`src/rtl/mwb_pkg.sv`:
```
// Shared types and constants for the MEM/WB stage register.
// Field offsets used by the optional forwarding path (MWB_FWD_EN).
package mwb_pkg;

    localparam int MWB_PAYLOAD_W    = 96;
    localparam int MWB_DATA_W       = 32;
    localparam int MWB_RADDR_W      = 5;

    // Payload layout: bit 0 is MemtoReg, ALUOut sits at [63:32].
    localparam int MWB_MEMTOREG_BIT = 0;
    localparam int MWB_ALUOUT_LSB   = 32;

    typedef enum logic [0:0] {
        LD_IDLE = 1'b0,
        LD_HELD = 1'b1
    } ld_state_t;

endpackage

```
`src/rtl/mwb_ldbuf.sv`:
```
// One-entry side buffer holding early load data until its load
// leaves MEM; first captured data wins while held.
module mwb_ldbuf
    import mwb_pkg::*;
#(
    parameter int DATA_W = MWB_DATA_W
) (
    input  logic              CLK,
    input  logic              nRST,
    input  logic              i_capture,
    input  logic              i_consume,
    input  logic              i_clear,
    input  logic [DATA_W-1:0] i_data,
    output logic [DATA_W-1:0] o_data,
    output ld_state_t         o_state
);

    ld_state_t         r_state;
    logic [DATA_W-1:0] r_data;

    always_ff @(posedge CLK or negedge nRST) begin
        if (!nRST) begin
            r_state <= LD_IDLE;
            r_data  <= '0;
        end else if (i_clear || i_consume) begin
            r_state <= LD_IDLE;
        end else if (i_capture && r_state == LD_IDLE) begin
            r_state <= LD_HELD;
            r_data  <= i_data;
        end
    end

    assign o_data  = r_data;
    assign o_state = r_state;

endmodule

```
`src/rtl/mmwb_stage_reg.sv`:
```
// MEM/WB pipeline register with load-data alignment buffer.
// Define MWB_FWD_EN to add the fwd_* forwarding outputs.
module mmwb_stage_reg
    import mwb_pkg::*;
#(
    parameter int PAYLOAD_W = MWB_PAYLOAD_W,
    parameter int DATA_W    = MWB_DATA_W,
    parameter int RADDR_W   = MWB_RADDR_W
) (
    input  logic                 CLK,
    input  logic                 nRST,
    input  logic                 adv_i,
    input  logic                 stall_i,
    input  logic                 flush_i,
    input  logic                 in_valid,
    input  logic                 in_is_load,
    input  logic                 in_wen,
    input  logic [RADDR_W-1:0]   in_rd,
    input  logic [PAYLOAD_W-1:0] in_payload,
    input  logic                 dhit_i,
    input  logic [DATA_W-1:0]    dload_i,
    output logic                 ready_o,
    output logic                 out_valid,
    output logic                 out_wen,
    output logic [RADDR_W-1:0]   out_rd,
    output logic [PAYLOAD_W-1:0] out_payload,
    output logic [DATA_W-1:0]    out_load
`ifdef MWB_FWD_EN
   ,output logic                 fwd_valid,
    output logic [RADDR_W-1:0]   fwd_rd,
    output logic [DATA_W-1:0]    fwd_data
`endif
);

    logic                 r_valid;
    logic                 r_wen;
    logic [RADDR_W-1:0]   r_rd;
    logic [PAYLOAD_W-1:0] r_payload;
    logic [DATA_W-1:0]    r_load;

    logic                 w_adv_eff;
    logic                 w_mem_load;
    logic                 w_ready;
    logic                 w_capture;
    logic [DATA_W-1:0]    w_buf_data;
    ld_state_t            w_state;

    assign w_adv_eff  = adv_i & ~stall_i & ~flush_i;
    assign w_mem_load = in_valid & in_is_load;
    assign w_ready    = ~(w_mem_load & (w_state == LD_IDLE) & ~dhit_i);
    // Stalls still capture: only a real advance consumes the hit directly.
    assign w_capture  = dhit_i & w_mem_load & ~w_adv_eff;

    mwb_ldbuf #(
        .DATA_W (DATA_W)
    ) u_ldbuf (
        .CLK       (CLK),
        .nRST      (nRST),
        .i_capture (w_capture),
        .i_consume (w_adv_eff),
        .i_clear   (flush_i),
        .i_data    (dload_i),
        .o_data    (w_buf_data),
        .o_state   (w_state)
    );

    always_ff @(posedge CLK or negedge nRST) begin
        if (!nRST) begin
            r_valid   <= 1'b0;
            r_wen     <= 1'b0;
            r_rd      <= '0;
            r_payload <= '0;
            r_load    <= '0;
        end else if (flush_i) begin
            r_valid   <= 1'b0;
            r_wen     <= 1'b0;
        end else if (w_adv_eff) begin
            if (w_ready) begin
                r_valid   <= in_valid;
                r_wen     <= in_wen & in_valid;
                r_rd      <= in_rd;
                r_payload <= in_payload;
                if (w_mem_load) begin
                    r_load <= dhit_i ? dload_i : w_buf_data;
                end
            end else begin
                r_valid <= 1'b0;
                r_wen   <= 1'b0;
            end
        end
    end

    assign ready_o     = w_ready;
    assign out_valid   = r_valid;
    assign out_wen     = r_wen;
    assign out_rd      = r_rd;
    assign out_payload = r_payload;
    assign out_load    = r_load;

`ifdef MWB_FWD_EN
    assign fwd_valid = r_valid & r_wen;
    assign fwd_rd    = r_rd;
    assign fwd_data  = r_payload[MWB_MEMTOREG_BIT]
                     ? r_load
                     : r_payload[MWB_ALUOUT_LSB +: DATA_W];
`endif

endmodule
```
`config.mk`:
```
export PLATFORM = ihp-sg13g2
export DESIGN_NAME = mmwb_stage_reg
export DESIGN_NICKNAME = d
export VERILOG_FILES = /design/src/rtl/mwb_pkg.sv /design/src/rtl/mwb_ldbuf.sv /design/src/rtl/mmwb_stage_reg.sv
export SDC_FILE = /design/constraint.sdc
export NUM_CORES = 1
export LEC_CHECK = 0
export CORE_MARGIN = 22
export CORE_UTILIZATION = 65
export DETAILED_ROUTE_END_ITERATION = 6
export DONT_BUFFER_PORTS = 1
export HOLD_SLACK_MARGIN = 0.03
export PLACE_DENSITY_LB_ADDON = 0.2
export SLEW_MARGIN = 20
export SYNTH_ARGS = -nofsm -noshare
export SYNTH_HDL_FRONTEND = slang
export SYNTH_HIERARCHICAL = 1
export SYNTH_SLANG_ARGS = --single-unit
```
`constraint.sdc`:
```
create_clock -name CLK -period 1.9 [get_ports CLK]
set_input_delay 0.19 -clock CLK [delete_from_list [all_inputs] [get_ports CLK]]
set_output_delay 0.19 -clock CLK [all_outputs]
set_load 0.02 [all_outputs]
```
==> results by group <==
Clock tree
  • Clock transition at path regs: around 0.03 ns
  • Post-CTS resize count: 0
  • Hold Buf Count CTS: around 110
  • Worst skew pair latency: roughly 0.37 ns
  • CTS max path bufs: 3
  • Clock root cell: buf_8
  • TritonCTS clock tree: done
  • Post-CTS Setup Bufs: 0
  • H-tree Lvls: 5
  • Num Clock Sinks: 168
  • Num CTS Buffers: 49

Layout
  • Fill cells: 461
  • Post-layout net count: 822
  • Seq. cell area: 8230 um2
  • Final Cell Area: between 15,000 and 20,000 um2
  • Area occupied by multi-input gates: about 3700 um2
  • Share of layout cells above drive strength 1: between 10% and 20%
  • Antenna Cells: 0
  • Layout area overhead: 27.88%

Worst setup path
  • Worst reg-to-reg setup slack: around 0.46 ns
  • CP required: approximately 2.1 ns
  • CP Data Arrival Time: roughly 1.7 ns
  • R2r startpoint: u_ldbuf/o_state
  • CP endpoint kind: flop
  • FF-to-FF End: out_load[9]
  • Critical path fanouts, max: 8
  • Critical path type: reg2reg
  • Startpoint Class: flop
  • Reg2Reg Depth: 6

Floorplanning
  • I/O pins: 278
  • Die H: 183.6 um
  • Die X: around 180 um
  • TAP cells: 0
  • Die ar.: approximately 34,000 um2
  • CORE AREA: roughly 19,000 um2
  • Initial Util: approximately 67%
  • FP Rows: 36

Yosys
  • Dominant cell type by area after synthesis: dfrbpq_1
  • Most numerous cell in the Yosys netlist: dfrbpq_1
  • Sequential area share after synthesis: approximately two thirds
  • Syn_nets: 620
  • Mapped Area: between 10,000 and 15,000 um2
  • Commonest cells post-synth: dfrbpq_1, mux2_1, a21oi_1, nor2_1, and2_1
  • Synth Flop Type: dfrbpq_1
  • Synth Instances: between 400 and 500
  • Yosys Warn Count: 4
  • Largest cells by area after synthesis: dfrbpq_1, mux2_1, a21oi_1, buf_16, and2_1
  • Top-area cell type share of the netlist area: between 60% and 70%
  • Synth cell types: 21
  • Synthesized flop and latch total: around 170
  • Post-synthesis area per instance: 26.51 um2

Worst hold path
  • Min-Delay Path Class: in2async

STA
  • Fmax achieved: a little under 0.7 GHz
  • Least-Margin Pin Slew: between 0.6 and 0.7 ns
  • Final setup violation count: 0
  • Tcrit/Tclk final: between 70 and 80%
  • RSZ-0062 raised after global routing: false
  • Slew Limit Fails: 0
  • Clk_skew: about 0.012 ns
  • Hold_ws: -0.03668 ns
  • Max-fanout violation count: 3
  • Max_slew headroom: approximately 76%
  • Period minus WS final: 1.441 ns
  • Setup TNS: 0 ns
  • Fin. Hold Viols: 34
  • Worst setup margin: around 0.46 ns

GRT
  • Pin count of the biggest net entering global routing: 169
  • Metal3 Use GR: approximately 16%
  • GRT busiest layer: Metal2
  • GRT Util Overall: between 10 and 15%
  • Initial antenna violation count: 0
  • GR Util Metal2: 30.25%
  • Routing usage on Metal4: less than 1%
  • First-pass GRT wire length: 40.64 mm
  • Vias in the first global route: between 4,000 and 5,000
  • Grt total ovfl: 0

Detailed routing
  • DR WL/cell: between 40 and 50 um
  • Iter 0 DRT Violations: 295
  • Drt pass-1 iters: 4
  • Routed wire length: slightly above 30 mm
  • DRC errors left: 0
  • Routed Antenna Nets: 0
  • Via Count: 4,649
  • Vias per cell: approximately 6.8

Power and ir drop
  • PnR Total Power: 11.02 mW
  • Worst vdd ir: between 0.008 and 0.009 V
  • Leakage: roughly 370 nW
  • Power density over cell area: between 600 and 700 nW/um2

Run status
  • Failing checks: negative hold slack, max-fanout violations
  • Outcome: finished with violations

Placement
  • Detail Placement HPWL: approximately 19 mm
  • Dpl cell area: roughly 12,000 um2
  • DP Worst Slack: 0.3804 ns
  • Gpl congestion: about 0.63
  • Port Buffers: 0

Run
  • Max cap viols: 0
layout make-up:
class,count,area share [%]
inverter,1,0.03359
clock inverter,8,0.2688
sequential,168,50.80
clock buffer,49,9.283
timing repair buffer,180,16.74
multi-input combinational,280,22.88
worst max path at each step:
| stage | startpoint | endpoint | slack, ns | depth (start not counted) |
|---|---|---|---|---|
| CTS | u_ldbuf/o_state | out_load[8] | 0.43 | 6 |
| global route | u_ldbuf/o_state | out_load[10] | 0.30 | 6 |
| finish | u_ldbuf/o_state | out_load[9] | 0.46 | 6 |
| detailed placement | in_is_load | out_load[30] | 0.38 | 6 |
| global placement | in_is_load | out_load[13] | 0.43 | 6 |
| floorplan | dhit_i | u_ldbuf/o_data[0] | 0.77 | 8 |
layout by cell type, fill, tap and decap left out:
cell type / synthesis / layout
buf_8: 7 / 34
nor2_1: 33 / 33
inv_1: 1 / 9
nor2b_1: 2 / 2
nor2_2: 3 / 3
nor3_1: 1 / 1
nor4_1: 1 / 1
buf_2: 4 / 11
nand3b_1: 1 / 1
mux2_1: 133 / 133
nand3_1: 1 / 1
nand2_1: 3 / 3
buf_1: 6 / 23
nand2_2: 1 / 1
buf_4: 2 / 2
dlygate4sd3_1: 0 / 141
and2_1: 32 / 32
dfrbpq_1: 168 / 168
buf_16: 10 / 18
a21oi_1: 66 / 66
nand4_1: 1 / 1
nand2b_2: 2 / 2
metrics by stage:
stage / utilization (%) / instances
floorplan: - / 478
global placement: 64.73 / 486
detailed placement: 64.73 / 486
CTS: 82.30 / 652
global route: 85.54 / 686
finish: 85.54 / 686
worst max-delay path: stages (launching register included):
cell and delay, ns:
dfrbpq_1 0.20, nor2_2 0.05, nor4_1 0.49, buf_2 0.25
buf_1 0.14, nor2_1 0.06, a21oi_1 0.10
report_power, final:
part | internal [mW] | total, mW | switching, mW
sequential | 5.76 | 6.53 | 0.777
combinational | 0.538 | 0.813 | 0.274
clock | 2.51 | 3.67 | 1.16
logic make-up after synthesis:
kind of cell           synth area share, %
flip-flops                           64.96
AND/OR/NAND/NOR                      5.485
AO/OA/AOI/OAI                        4.726
buffers and inverters                5.785
multiplexers                         19.05
layer usage:
layer,share of wire [%],wire (um)
Metal2,57,17760
Metal3,40,12400
Metal4,3.0,933
Metal5,0,0
sequential cells by signal, indices dropped and copies added (netlist names):
register and flops:
out_valid 1, out_payload 96, out_rd 5, out_wen 1, out_load 32, u_ldbuf/o_state 1, u_ldbuf/o_data 32
Power figures use the tool's default switching activity.
